--- src/rtl/alu_arbiter.sv ---
// Round-robin arbiter sharing one combinational ALU between two requesters.
// Each operation runs IDLE -> EXEC -> RESP with the result returned by handshake.
module alu_arbiter #(
    parameter int WIDTH    = 32,
    parameter int OPW      = 3,
    parameter int CHECK_OP = 1
) (
    input  logic             clk,
    input  logic             reset,
    input  logic             r0_valid,
    output logic             r0_ready,
    input  logic [WIDTH-1:0] r0_data1,
    input  logic [WIDTH-1:0] r0_data2,
    input  logic [OPW-1:0]   r0_ALUOp,
    output logic             r0_rsp_valid,
    input  logic             r0_rsp_ready,
    output logic [WIDTH-1:0] r0_ALUResult,
    output logic             r0_Zero,
    output logic             r0_err,
    input  logic             r1_valid,
    output logic             r1_ready,
    input  logic [WIDTH-1:0] r1_data1,
    input  logic [WIDTH-1:0] r1_data2,
    input  logic [OPW-1:0]   r1_ALUOp,
    output logic             r1_rsp_valid,
    input  logic             r1_rsp_ready,
    output logic [WIDTH-1:0] r1_ALUResult,
    output logic             r1_Zero,
    output logic             r1_err,
    output logic [WIDTH-1:0] alu_data1,
    output logic [WIDTH-1:0] alu_data2,
    output logic [OPW-1:0]   alu_ALUOp,
    input  logic [WIDTH-1:0] alu_ALUResult,
    input  logic             alu_Zero,
    output logic             busy
);

    typedef enum logic [1:0] {IDLE, EXEC, RESP} state_t;

    state_t           state, state_nx;
    logic             last_grant;
    logic             grant;
    logic             take;
    logic             cur_p0;
    logic             ill_p0;
    logic [WIDTH-1:0] sel_data1, sel_data2;
    logic [OPW-1:0]   sel_op;

    function automatic logic op_legal(input logic [OPW-1:0] op);
        if (CHECK_OP == 0) return 1'b1;
        return (op == OPW'(3'b000)) || (op == OPW'(3'b001)) || (op == OPW'(3'b010)) ||
               (op == OPW'(3'b110)) || (op == OPW'(3'b111));
    endfunction

    assign sel_data1 = grant ? r1_data1 : r0_data1;
    assign sel_data2 = grant ? r1_data2 : r0_data2;
    assign sel_op    = grant ? r1_ALUOp : r0_ALUOp;
    assign busy      = (state != IDLE);

    always_ff @(posedge clk or posedge reset) begin
        if (reset) state <= IDLE;
        else       state <= state_nx;
    end

    // Ready is only offered to a valid requester, so the loser of a tie sees ready=0
    always_comb begin
        state_nx     = state;
        grant        = 1'b0;
        take         = 1'b0;
        r0_ready     = 1'b0;
        r1_ready     = 1'b0;
        r0_rsp_valid = 1'b0;
        r1_rsp_valid = 1'b0;
        case (state)
            IDLE: begin
                grant = (r0_valid && r1_valid) ? ~last_grant : r1_valid;
                if (!reset) begin
                    r0_ready = r0_valid && !grant;
                    r1_ready = r1_valid && grant;
                end
                take = r0_ready || r1_ready;
                if (take) state_nx = EXEC;
            end
            EXEC: state_nx = RESP;
            RESP: begin
                r0_rsp_valid = !cur_p0;
                r1_rsp_valid = cur_p0;
                if (cur_p0 ? r1_rsp_ready : r0_rsp_ready) state_nx = IDLE;
            end
            default: state_nx = IDLE;
        endcase
    end

    always_ff @(posedge clk or posedge reset) begin
        if (reset) begin
            last_grant <= 1'b1;
            cur_p0     <= 1'b0;
            ill_p0     <= 1'b0;
        end else begin
            if (take) begin
                cur_p0 <= grant;
                ill_p0 <= !op_legal(sel_op);
            end
            if (state == RESP && state_nx == IDLE) last_grant <= cur_p0;
        end
    end

    // IDLE -> EXEC: legal operands are registered onto the ALU bus
    always_ff @(posedge clk or posedge reset) begin
        if (reset) begin
            alu_data1 <= '0;
            alu_data2 <= '0;
            alu_ALUOp <= '0;
        end else if (take && op_legal(sel_op)) begin
            alu_data1 <= sel_data1;
            alu_data2 <= sel_data2;
            alu_ALUOp <= sel_op;
        end
    end

    // EXEC -> RESP: capture the ALU outputs for the granted requester only
    always_ff @(posedge clk or posedge reset) begin
        if (reset) begin
            r0_ALUResult <= '0;
            r0_Zero      <= 1'b0;
            r0_err       <= 1'b0;
            r1_ALUResult <= '0;
            r1_Zero      <= 1'b0;
            r1_err       <= 1'b0;
        end else if (state == EXEC) begin
            if (!cur_p0) begin
                r0_ALUResult <= ill_p0 ? '0 : alu_ALUResult;
                r0_Zero      <= ill_p0 ? 1'b0 : alu_Zero;
                r0_err       <= ill_p0;
            end else begin
                r1_ALUResult <= ill_p0 ? '0 : alu_ALUResult;
                r1_Zero      <= ill_p0 ? 1'b0 : alu_Zero;
                r1_err       <= ill_p0;
            end
        end
    end

endmodule

--- config.mk ---
export PLATFORM = asap7
export DESIGN_NAME = alu_arbiter
export DESIGN_NICKNAME = d
export VERILOG_FILES = /design/src/rtl/alu_arbiter.sv
export SDC_FILE = /design/constraint.sdc
export NUM_CORES = 1
export LEC_CHECK = 0
export BUFFER_PORTS_ARGS = -buffer_cell BUFx2_ASAP7_75t_R
export CAP_MARGIN = 10
export CELL_PAD_IN_SITES_DETAIL_PLACEMENT = 0
export CELL_PAD_IN_SITES_GLOBAL_PLACEMENT = 1
export CORE_UTILIZATION = 36
export CORNER = BC
export DETAILED_ROUTE_END_ITERATION = 16
export PLACE_DENSITY = 0.89
export SETUP_SLACK_MARGIN = 10.0
export SYNTH_ARGS = -nofsm -noshare
export SYNTH_HDL_FRONTEND = slang
export SYNTH_SLANG_ARGS = --single-unit
--- constraint.sdc ---
# times in ps, capacitances in fF
create_clock -name clk -period 380 [get_ports clk]
set_input_delay 19 -clock clk [delete_from_list [all_inputs] [get_ports clk]]
set_output_delay 19 -clock clk [all_outputs]
set_load 5 [all_outputs]
==> results of run 1 <==
[cell usage in the layout (no fill, tap or decap)]
master	netlist	layout
AOI21x1_ASAP7_75t_R	4	4
AND2x4_ASAP7_75t_R	1	1
TIEHIx1_ASAP7_75t_R	1	140
AO211x2_ASAP7_75t_R	1	1
OR3x1_ASAP7_75t_R	1	1
AO221x1_ASAP7_75t_R	65	65
INVx1_ASAP7_75t_R	147	146
BUFx10_ASAP7_75t_R	0	16
BUFx12_ASAP7_75t_R	0	4
DFFASRHQNx1_ASAP7_75t_R	140	140
AO221x2_ASAP7_75t_R	1	1
OA211x2_ASAP7_75t_R	2	2
AND4x1_ASAP7_75t_R	1	1
BUFx2_ASAP7_75t_R	55	526
INVx5_ASAP7_75t_R	0	4
BUFx6f_ASAP7_75t_R	3	3
OA21x2_ASAP7_75t_R	69	69
NOR2x1_ASAP7_75t_R	70	70
AO32x1_ASAP7_75t_R	1	1
AND2x2_ASAP7_75t_R	37	37
OR2x2_ASAP7_75t_R	129	129
BUFx8_ASAP7_75t_R	0	1
BUFx3_ASAP7_75t_R	4	6
INVx4_ASAP7_75t_R	1	4
BUFx4_ASAP7_75t_R	0	1
NAND2x1_ASAP7_75t_R	6	6
OA22x2_ASAP7_75t_R	2	2
AND3x2_ASAP7_75t_R	0	2
AO21x1_ASAP7_75t_R	72	72
AND3x1_ASAP7_75t_R	6	4
INVx3_ASAP7_75t_R	0	4
[state kept, by name, summed over array words and instances (netlist names)]
register / count
alu_data1: 32
alu_data2: 32
r0_ALUResult: 32
r1_ALUResult: 32
alu_ALUOp: 3
state: 2
cur_p0: 1
ill_p0: 1
last_grant: 1
r0_Zero: 1
r0_err: 1
r1_Zero: 1
r1_err: 1
[cell type report]
type                    instances  area (sq um)  area share
well taps                     128          3.73      0.0233
tie cells                     140          6.12      0.0381
repair buffers                535          39.3       0.245
clock inverters                10         0.889     0.00554
flip-flops and latches        140          53.1       0.331
inverters                     148          6.55      0.0408
multi-input cells             468          46.4       0.289
clock buffers                  22          4.48      0.0279
[worst max path at each step]
stage	startpoint	to	slack (ps)	depth (start not counted)
after floorplan	reset	cur_p0	120	3
after global placement	state[1]	alu_data1[27]	103	7
after detailed placement	state[1]	alu_data2[14]	100	7
after CTS	state[1]	r1_ready	63	4
final	state[1]	r1_ready	67	4
after global routing	state[1]	r1_ready	57	4
[stage by stage]
stage          hold WS, ps  setup WS (ps)
3_3_place_gp          44.7            103
4_1_cts              0.836           62.7
6_report              4.68           67.3
5_1_grt               1.33           57.4
2_1_floorplan         27.6            120
3_5_place_dp          44.2            100
[critical path: cells and delay by family, from the launching register on]
| kind | cells | cell delay, ps |
|---|---|---|
| AO/OA/AOI/OAI | 1 | 77 |
| AND/OR/NAND/NOR | 2 | 67 |
| flip-flops | 1 | 53 |
| buffers and inverters | 1 | 21 |
[cells by family (layout without fill, tap and decap cells)]
family / Yosys count / after routing
buf+inv: 210 / 715
other cells: 1 / 140
simple gates: 251 / 251
flops: 140 / 140
compound gates: 217 / 217
[power by group through the flow]
| stage | Combinational, mW | Clock, mW | Sequential [mW] |
|---|---|---|---|
| floorplan | 1.34 | 0 | 1.00 |
| finish | 1.79 | 0.592 | 1.03 |
| detailed placement | 1.71 | 0 | 1.04 |
| CTS | 1.79 | 0.599 | 1.03 |
| global placement | 1.71 | 0 | 1.03 |
| global route | 1.87 | 0.617 | 1.04 |
[what timing repair did]
item | in CTS | in global routing
gates resized for setup | 0 | 0
endpoints found under the hold margin | 182 | 1
setup buffers | 0 | 0
hold buffers | 213 | 1
[routing by layer]
metal / vias up / track usage / part of all wire
M6: 0 / 0 / 0
M3: 791 / 0.176 / 0.43
M5: 0 / 0.0354 / 0.051
M1: 3744 / - / -
M2: 5091 / 0.215 / 0.37
M7: - / 0 / 0
M4: 156 / 0.0467 / 0.15
==> summary.md, run 1 <==
| Metric | Value |
|---|---|
| Mapped Cells | 819 |
| Total congestion overflow after global routing | 0 |
| M4 Wirelength | 446 um |
| CP Capture Type | output port |
| Number of cells in the design after placement | 1345 |
| Number of buffer cells added on primary ports | 312 |
| Final HPWL DP | 2040 um |
| Max Cap Violations | 0 |
| Unrepaired setup endpoints after global routing | false |
| Switching pwr | 1.39 mW |
| Peak supply drop | 5.40 mV |
| Final-report setup violation count | 0 |
| RR Endpoint | alu_data2[14] |
| Proportion of power drawn by combinational gates | 0.526 |
| Sink Count | 140 |
| Detailed-route wire length | 3000 um |
| Area fraction in and, or, nand and nor cells after synthesis | 0.199 |
| First-pass iteration count of the detailed router | 4 |
| Skew-Pair Late Insertion Delay | 62 ps |
| Remaining max-slew budget at the tightest pin | 0.344 |
| Worst hold path depth | 5 |
| Clock Skew | 3.39 ps |
| Maximum frequency from static timing analysis | 3.20 GHz |
| Clock root buffer master | BUFx4_ASAP7_75t_R |
| Type of element launching the critical path | register |
| Floorplan die width | 19.5 um |
| Worst-path fanout max | 69 |
| Post-synthesis average cell area | 0.135 sq um |
| GRT Overall Usage | 0.0958 |
| Fraction of power consumed by sequential logic | 0.300 |
| Leak Pwr | 87.9 nW |
| Critical path, cell by cell | AND2x4 > OA211x2 > AND2x2 > BUFx2 |
| Min-delay worst type | in2reg |
| Xor and xnor fraction of the mapped netlist area | 0 |
| Part of the total power dissipated in the clock network | 0.174 |
| Count of unique library cells instantiated by Yosys | 24 |
| Post-Layout Cell Count | 1591 |
| Initial Util | 0.366 |
| Global-route wire length before repair | 4740 um |
| Area fraction of the dominant cell type after synthesis | 0.479 |
| Routability Congestion | 0.550 |
| Fin nets | 1623 |
| Hold Crit Start | alu_ALUResult[4] |
| Iter 0 DRT Violations | 311 |
| WL M2 | 1100 um |
| Critical register-to-register path startpoint | state[1] |
| Combinational family with the most area after synthesis | compound AO/OA/AOI/OAI gates |
| Library cell with the largest summed area after synthesis | DFFASRHQNx1_ASAP7_75t_R |
| Synthesized flop and latch total | 140 |
| Slew Viols, Final | 0 |
| Count of standard-cell rows | 64 |
| Count of filler cells inserted in the layout | 1530 |
| Core utilization of the finished layout | 0.531 |
| CTS tree | done |
| Worst setup slack for register-to-register paths | 77 ps |
| Avg Vias per Cell | 6.15 |
| Post-route cell area | 161 sq um |
| Fraction of the mapped netlist area in adder cells | 0 |
| Post-DR wirelength/cell | 1.89 um |
| M3 WL | 1300 um |
| Cts bufs inserted | 17 |
| CTS clk-pin slew, worst paths | 13 ps |
| Relative area change from synthesis to final layout | 44.9% |
| Terminating pin of the worst hold path | r0_ALUResult[4] |
| Least-Margin Pin Slew | 210 ps |
| Period utilisation layout | 0.823 |
| Mapped Area | 111 sq um |
| Largest cells by area after synthesis | DFFASRHQNx1_ASAP7_75t_R (48%), OR2x2_ASAP7_75t_R (10%), AO221x1_ASAP7_75t_R (8.6%) |
| Number of I/O pins | 313 |
| Most used standard cells in the synthesized netlist | INVx1_ASAP7_75t_R (147), DFFASRHQNx1_ASAP7_75t_R (140), OR2x2_ASAP7_75t_R (129), AO21x1_ASAP7_75t_R (72), NOR2x1_ASAP7_75t_R (70) |
| Clock period minus final worst setup slack | 313 ps |
| Register area share after synthesis | 0.479 |
| Delay contributed by the slowest stage of the critical path | 77 ps |
| Pwr/cell area | 21300 mW/mm^2 |
| Die height | 19.5 um |
| Via count of the first global-routing pass | 9351 |
| Synth Flop Type | DFFASRHQNx1_ASAP7_75t_R |
| Number of antenna repair diodes | 0 |
| Depth of the worst register-to-register path | 8 |
| Final Hold Violating Endpoints | 0 |
| CTS H-tree depth | 4 |
| Remaining number of nets flagged by the antenna check after routing | 0 |
| CP arrival | 294 ps |
| Maximum number of pins on one net before global-route repair | 97 |
| Top-count cell post-synth | INVx1_ASAP7_75t_R |
| Cell with the largest stage delay on the worst path | OA211x2_ASAP7_75t_R |
| Warning count from the yosys run | 1 |
| Sum of negative setup slack | 0 ps |
| Cell Int Power | 2.02 mW |
| Switching power as a share of total power | 0.407 |
| Setup CP Type | reg2out |
| Share of cells above drive strength 1 | 0.556 |
| Number of buffers on the longest clock path | 2 |
| Power Total | 3.41 mW |
| DRC viols | 0 |
| Compound-cell area share of the yosys netlist | 0.220 |
| Status | finished clean |
| Die Footprint | 382 sq um |
| Area of placed instances | 140 sq um |
| WP data required | 361 ps |
| Post-synth ARST share | 1.00 |
| Placeable core region | 302 sq um |
| Number of vias in the routed layout | 9782 |
Power figures use the tool's default switching activity.
==> inputs of run 2 (changes only) <==
- CORE_UTILIZATION: 36 -> 39
- PLACE_DENSITY: 0.89 -> 0.92
- clock period: 380 -> 290 ps (I/O delays scaled with it)
==> run 2 against run 1 <==
Net effect: clock skew grew 0.11 ps; utilization is 4.8 points higher; power is 32% higher; highest routed layer unchanged; final area increased by 1.5%; register-to-register slack lost 56 ps; via count increased by 3.2%.
==> summary.md, run 2 (synthesis gave the netlist of run 1 again) <==
| Metric | Value |
|---|---|
| Final-report setup violation count | 0 (unchanged) |
| Via count of the first global-routing pass | 9633 (+3.0%) |
| Worst hold path depth | 5 (unchanged) |
| Remaining max-slew budget at the tightest pin | 0.0272 (-0.317) |
| Pwr/cell area | 27600 mW/mm^2 (+30%) |
| Number of antenna repair diodes | 0 (unchanged) |
| Setup CP Type | reg2out |
| DRC viols | 0 (unchanged) |
| Most common cell after layout, fill and taps aside | BUFx2_ASAP7_75t_R |
| Slew Viols, Final | 0 (unchanged) |
| Hold Crit Start | alu_ALUResult[25] |
| Avg Vias per Cell | 6.24 (+1.5%) |
| Terminating pin of the worst hold path | r0_ALUResult[25] |
| Core utilization of the finished layout | 0.579 (+0.0483) |
| Depth of the worst register-to-register path | 7 (-1) |
| Unrepaired setup endpoints after global routing | false |
| Cell Int Power | 2.67 mW (+32%) |
| Number of I/O pins | 313 (unchanged) |
| Clock Skew | 3.50 ps (+0.115 ps) |
| Most frequent cells in the layout | BUFx2_ASAP7_75t_R (553), INVx1_ASAP7_75t_R (146), DFFASRHQNx1_ASAP7_75t_R (140), TIEHIx1_ASAP7_75t_R (140), OR2x2_ASAP7_75t_R (129) |
| WP data required | 276 ps (-85 ps) |
| Count of standard-cell rows | 62 (-3.1%) |
| Clock period minus final worst setup slack | 272 ps |
| Fraction of power consumed by sequential logic | 0.294 (-0.006) |
| Status | finished clean |
| Cts bufs inserted | 17 (unchanged) |
| Die Footprint | 355 sq um (-6.9%) |
| Part of the total power dissipated in the clock network | 0.166 (-0.008) |
| Final Hold Violating Endpoints | 0 (unchanged) |
| Relative area change from synthesis to final layout | 47.0% |
| CTS clk-pin slew, worst paths | 12 ps (about the same) |
| Worst-path fanout max | 57 (-17%) |
| Routability Congestion | 0.548 (-0.40%) |
| Min-delay worst type | in2reg |
| Number of vias in the routed layout | 10100 (+3.2%) |
| Worst setup slack for register-to-register paths | 21 ps (-56 ps) |
| RR Endpoint | alu_data1[7] |
| Leak Pwr | 89.7 nW (+2.1%) |
| Remaining number of nets flagged by the antenna check after routing | 0 (unchanged) |
| CP Capture Type | output port |
| Maximum frequency from static timing analysis | 3.67 GHz |
| Sum of negative setup slack | 0 ps (unchanged) |
| Proportion of power drawn by combinational gates | 0.540 (+0.014) |
| Max Cap Violations | 0 (unchanged) |
| Final HPWL DP | 2040 um (about the same) |
| Iter 0 DRT Violations | 222 (-29%) |
| Detailed-route wire length | 3070 um (+2.2%) |
| Peak supply drop | 8.11 mV (+50%) |
| Switching power as a share of total power | 0.406 (-0.00124) |
| Fin nets | 1657 (+2.1%) |
| GRT Overall Usage | 0.104 (+0.00790) |
| Switching pwr | 1.82 mW (+31%) |
| Number of buffers on the longest clock path | 2 (unchanged) |
| Register Area | 53.1 sq um (unchanged) |
| Count of filler cells inserted in the layout | 1409 (-7.9%) |
| Post-DR wirelength/cell | 1.89 um (+0.49%) |
| Global-route wire length before repair | 4800 um (+1.2%) |
| Period utilisation layout | 0.939 |
| Clock root buffer master | BUFx4_ASAP7_75t_R |
| Maximum number of pins on one net before global-route repair | 125 (+29%) |
| Initial Util | 0.394 (+0.0276) |
| Sink Count | 140 (unchanged) |
| Total congestion overflow after global routing | 0 (unchanged) |
| Skew-Pair Late Insertion Delay | 61 ps (about the same) |
| Least-Margin Pin Slew | 311 ps (+101 ps) |
| CTS tree | done |
| Number of buffer cells added on primary ports | 312 (unchanged) |
| Critical register-to-register path startpoint | last_grant |
| Placeable core region | 281 sq um (-7.0%) |
| Power Total | 4.49 mW (+32%) |
| CP arrival | 258 ps (-36 ps) |
| Area of combinational cells with multiple inputs | 46.4 sq um (unchanged) |
| First-pass iteration count of the detailed router | 4 (unchanged) |
| CTS H-tree depth | 4 (unchanged) |
| Type of element launching the critical path | register |
| Share of cells above drive strength 1 | 0.565 (+0.00922) |
| Die height | 18.9 um (-3.5%) |
| Floorplan die width | 18.9 um (-3.5%) |
==> run 2: worst max-delay path, stage by stage, from the launching register on <==
cell and delay [ps]:
DFFASRHQNx1_ASAP7_75t_R 45, AND2x4_ASAP7_75t_R 22, OA211x2_ASAP7_75t_R 42, BUFx10_ASAP7_75t_R 29, AND2x2_ASAP7_75t_R 26, BUFx2_ASAP7_75t_R 20
==> run 2: repair_timing <==
item	in CTS	in global routing
endpoints found under the setup margin	1	0
endpoints found under the hold margin	154	2
gates resized for setup	1	0
hold buffers	240	1
setup buffers	2	0
==> run 2: area by class of cell <==
class                   count  share of cell area
inverters                 148              0.0402
clock buffers              22              0.0271
tie cells                 140              0.0376
repair buffers            569               0.258
well taps                 124              0.0222
flip-flops and latches    140               0.326
multi-input cells         468               0.285
clock inverters             7             0.00394
==> run 2: through the flow <==
stage	instances	setup slack, ps	instance area [sq um]	hold slack (ps)
floorplan	958	34.8	117	23.1
global placement	1346	43.2	140	27.3
detailed placement	1346	41.8	140	27.1
CTS	1617	17.7	163	0.184
global route	1618	10.9	163	0.0405
finish	1618	17.7	163	2.28
==> run 2: how the worst max path moves through the flow <==
stage               startpoint       endpoint  slack (ps)  cells after the start
floorplan                reset         cur_p0          35                      3
CTS                   state[1]       r1_ready          18                      5
detailed placement    state[1]  alu_data1[21]          42                      7
global placement      state[1]  alu_data1[12]          43                      7
finish                state[1]       r1_ready          18                      5
global route          state[1]       r1_ready          11                      5
==> run 2: power by group through the flow <==
stage / Combinational (mW) / Sequential (mW) / Clock, mW
floorplan: 1.76 / 1.32 / 0
global placement: 2.26 / 1.33 / 0
CTS: 2.42 / 1.32 / 0.753
detailed placement: 2.27 / 1.33 / 0
global route: 2.52 / 1.33 / 0.777
finish: 2.42 / 1.32 / 0.743
==> run 2: per-layer routing <==
metal | up-vias | wire (um) | GRT usage
M1 | 3809 | - | -
M2 | 5311 | 1050 | 0.223
M3 | 825 | 1410 | 0.200
M4 | 154 | 471 | 0.0538
M5 | 0 | 143 | 0.0346
M6 | 0 | 0 | 0
M7 | - | 0 | 0
==> inputs of run 3 (changes only) <==
- ABC_AREA: default -> 1
- CORE_UTILIZATION: 39 -> 40
==> run 3 against run 2 <==
Net effect: the run now ends with hold timing, slew limit unresolved; power increased by 8.4%; clock power about the same; via count increased by 12%; sequential power decreased by 3%; routed wire length increased by 9.9%; highest routed layer unchanged.
==> summary.md, run 3 <==
| Metric | Value |
|---|---|
| Remaining max-slew budget at the tightest pin | -0.148 (-0.175) |
| Top-count cell post-synth | INVx1_ASAP7_75t_R |
| Setup CP Type | reg2reg |
| Number of buffer cells added on primary ports | 312 (unchanged) |
| Total congestion overflow after global routing | 0 (unchanged) |
| Pwr/cell area | 27000 mW/mm^2 (-2.0%) |
| Leak Pwr | 91.7 nW (+2.1%) |
| Max Cap Violations | 0 (unchanged) |
| CP most frequent cell | OAI21x1_ASAP7_75t_R |
| Mapped Area | 118 sq um (+6.8%) |
| Post-synth ARST share | 1.00 (unchanged) |
| Sum of negative setup slack | 0 ps (unchanged) |
| M4 Wirelength | 575 um (+22%) |
| Worst-path fanout max | 39 (-32%) |
| WL M2 | 1040 um (-0.48%) |
| Warning count from the yosys run | 1 (unchanged) |
| Number of I/O pins | 313 (unchanged) |
| Floorplan die width | 19.2 um (+1.8%) |
| Period utilisation layout | 0.934 (-0.00462) |
| Number of buffers on the longest clock path | 2 (unchanged) |
| DRC viols | 0 (unchanged) |
| Register area share after synthesis | 0.448 (-0.0306) |
| Number of antenna repair diodes | 0 (unchanged) |
| Cell with the largest stage delay on the worst path | DFFASRHQNx1_ASAP7_75t_R |
| Detailed-route wire length | 3370 um (+9.9%) |
| Worst setup slack for register-to-register paths | 19 ps (-2 ps) |
| Area of placed instances | 148 sq um (+5.7%) |
| Worst hold-check slack | -5.22 ps (-7.51 ps) |
| Critical path, cell by cell | NAND2x2 > BUFx3 > NOR3x2 > NOR2x2 > INVx3 > OAI21x1 > BUFx6f > OAI21x1 > NAND2x1 |
| Synthesized flop and latch total | 140 (unchanged) |
| Placeable core region | 292 sq um (+3.9%) |
| Final-report setup violation count | 0 (unchanged) |
| Slew Viols, Final | 45 (+45) |
| Most used standard cells in the synthesized netlist | INVx1_ASAP7_75t_R (149), DFFASRHQNx1_ASAP7_75t_R (140), AND3x1_ASAP7_75t_R (136), AO21x1_ASAP7_75t_R (135), OAI21x1_ASAP7_75t_R (74) |
| Peak supply drop | 9.81 mV (+21%) |
| Relative area change from synthesis to final layout | 52.2% |
| Final HPWL DP | 2220 um (+9.0%) |
| Post-synthesis average cell area | 0.137 sq um (+1.5%) |
| Routability Congestion | 0.585 (+6.7%) |
| Skew-Pair Late Insertion Delay | 62 ps (about the same) |
| Violated checks | hold timing, slew limit |
| Die height | 19.2 um (+1.8%) |
| Avg Vias per Cell | 6.31 (+1.1%) |
| Number of vias in the routed layout | 11300 (+12%) |
| CP Capture Type | register |
| Largest cells by area after synthesis | DFFASRHQNx1_ASAP7_75t_R (45%), AND3x1_ASAP7_75t_R (10%), AO21x1_ASAP7_75t_R (10%) |
| Clock Skew | 3.62 ps (+0.124 ps) |
| Initial Util | 0.405 (+0.0111) |
| Cts bufs inserted | 17 (unchanged) |
| Unrepaired setup endpoints after global routing | false |
| Share of cells above drive strength 1 | 0.447 (-0.118) |
| First-pass iteration count of the detailed router | 4 (unchanged) |
| Iter 0 DRT Violations | 247 (+11%) |
| Type of element launching the critical path | register |
| RR Endpoint | alu_data2[18] |
| Synth Flop Type | DFFASRHQNx1_ASAP7_75t_R |
| Post-DR wirelength/cell | 1.88 um (-0.67%) |
| Fin nets | 1825 (+10%) |
| Most common cell after layout, fill and taps aside | BUFx2_ASAP7_75t_R |
| Remaining number of nets flagged by the antenna check after routing | 0 (unchanged) |
| Least-Margin Pin Slew | 367 ps (+56.0 ps) |
| GRT Overall Usage | 0.108 (+0.00411) |
| Final Hold Violating Endpoints | 1 (+1) |
| Count of standard-cell rows | 63 (+1.6%) |
| Sink Count | 140 (unchanged) |
| CTS H-tree depth | 4 (unchanged) |
| Area fraction of the dominant cell type after synthesis | 0.448 (-0.0306) |
| CTS tree | done |
| Min-delay worst type | in2async |
| Post-route cell area | 180 sq um (+11%) |
| Delay contributed by the slowest stage of the critical path | 59 ps (+13 ps) |
| Critical register-to-register path startpoint | state[1] |
| Depth of the worst register-to-register path | 9 (+2) |
| M3 WL | 1630 um (+16%) |
| Maximum frequency from static timing analysis | 3.69 GHz (+0.49%) |
| Count of unique library cells instantiated by Yosys | 25 (+4.2%) |
| Clock period minus final worst setup slack | 271 ps (-1.34 ps) |
| Clock root buffer master | BUFx4_ASAP7_75t_R |
| CP arrival | 317 ps (+59 ps) |
| Mapped Cells | 862 (+5.3%) |
| Status | finished with violations |
| Global-route wire length before repair | 5110 um (+6.6%) |
| Most frequent cells in the layout | BUFx2_ASAP7_75t_R (664), INVx1_ASAP7_75t_R (148), DFFASRHQNx1_ASAP7_75t_R (140), TIEHIx1_ASAP7_75t_R (140), AND3x1_ASAP7_75t_R (136) |
| Die Footprint | 369 sq um (+3.7%) |
| Via count of the first global-routing pass | 10400 (+7.6%) |
| Maximum number of pins on one net before global-route repair | 141 (+13%) |
| WP data required | 336 ps (+60 ps) |
| Library cell with the largest summed area after synthesis | DFFASRHQNx1_ASAP7_75t_R |
| CTS clk-pin slew, worst paths | 12 ps (about the same) |
## run 3: worst max path at each step
stage,to,slack [ps],start
after floorplan,alu_data1[0],30,reset
after global placement,alu_data2[20],26,last_grant
after detailed placement,alu_data1[1],21,last_grant
after CTS,alu_data1[24],16,last_grant
after global routing,alu_data2[22],18,state[1]
final,alu_data2[18],19,state[1]
## run 3: layout make-up
type                            instances  area (sq um)
Sequential cell                       140          53.1
Clock buffer                           20          3.95
Tie cell                              140          6.12
Timing Repair Buffer                  702          52.9
Tap cell                              126          3.67
Fill cell                            1309           112
Inverter                              151          6.72
Multi-Input combinational cell        500          51.9
Clock inverter                         12          1.84
## run 3: kinds of logic (layout without fill, tap and decap cells)
group,count (synthesis),after routing,synth area share
flip-flops,140,140,0.448
buffers and inverters,221,885,0.114
AO/OA/AOI/OAI,218,218,0.182
other,1,140,0.000370
AND/OR/NAND/NOR,282,282,0.255
## run 3: timing repair
action                                  in CTS  in global routing
endpoints found under the hold margin      138                 38
setup buffers                                0                  7
endpoints found under the setup margin       0                 37
gates resized for setup                      0                  2
hold buffers                               287                 65
## run 3: stage by stage
step	cells	setup slack [ps]	power (mW)	utilization	hold slack, ps
after detailed placement	1400	21.0	3.89	0.507	37.9
after global placement	1400	26.1	3.87	0.507	37.5
after floorplan	1001	29.7	3.33	-	24.8
final	1791	19.1	4.86	0.617	-5.22
after global routing	1791	17.5	5.01	0.617	0.370
after CTS	1719	16.2	4.79	0.598	-16.7
## run 3: worst max-delay path: cells and delay by family (launching register included)
kind	cells	cell delay [ps]
and+or+nand+nor	4	73
buffers and inverters	3	62
DFF	1	59
AOI/OAI and AO/OA	2	23
## run 3: per-layer routing
layer	vias to the layer above	share of wire	track usage
M1	4240	-	-
M2	5958	0.31	0.228
M3	942	0.48	0.214
M4	159	0.17	0.0598
M5	0	0.037	0.0288
M6	0	0	0
M7	-	0	0
## run 3: power by group
group | switching (mW) | internal (mW) | total, mW
Clock | 0.335 | 0.410 | 0.745
Sequential | 0.128 | 1.15 | 1.28
Combinational | 1.77 | 1.08 | 2.84
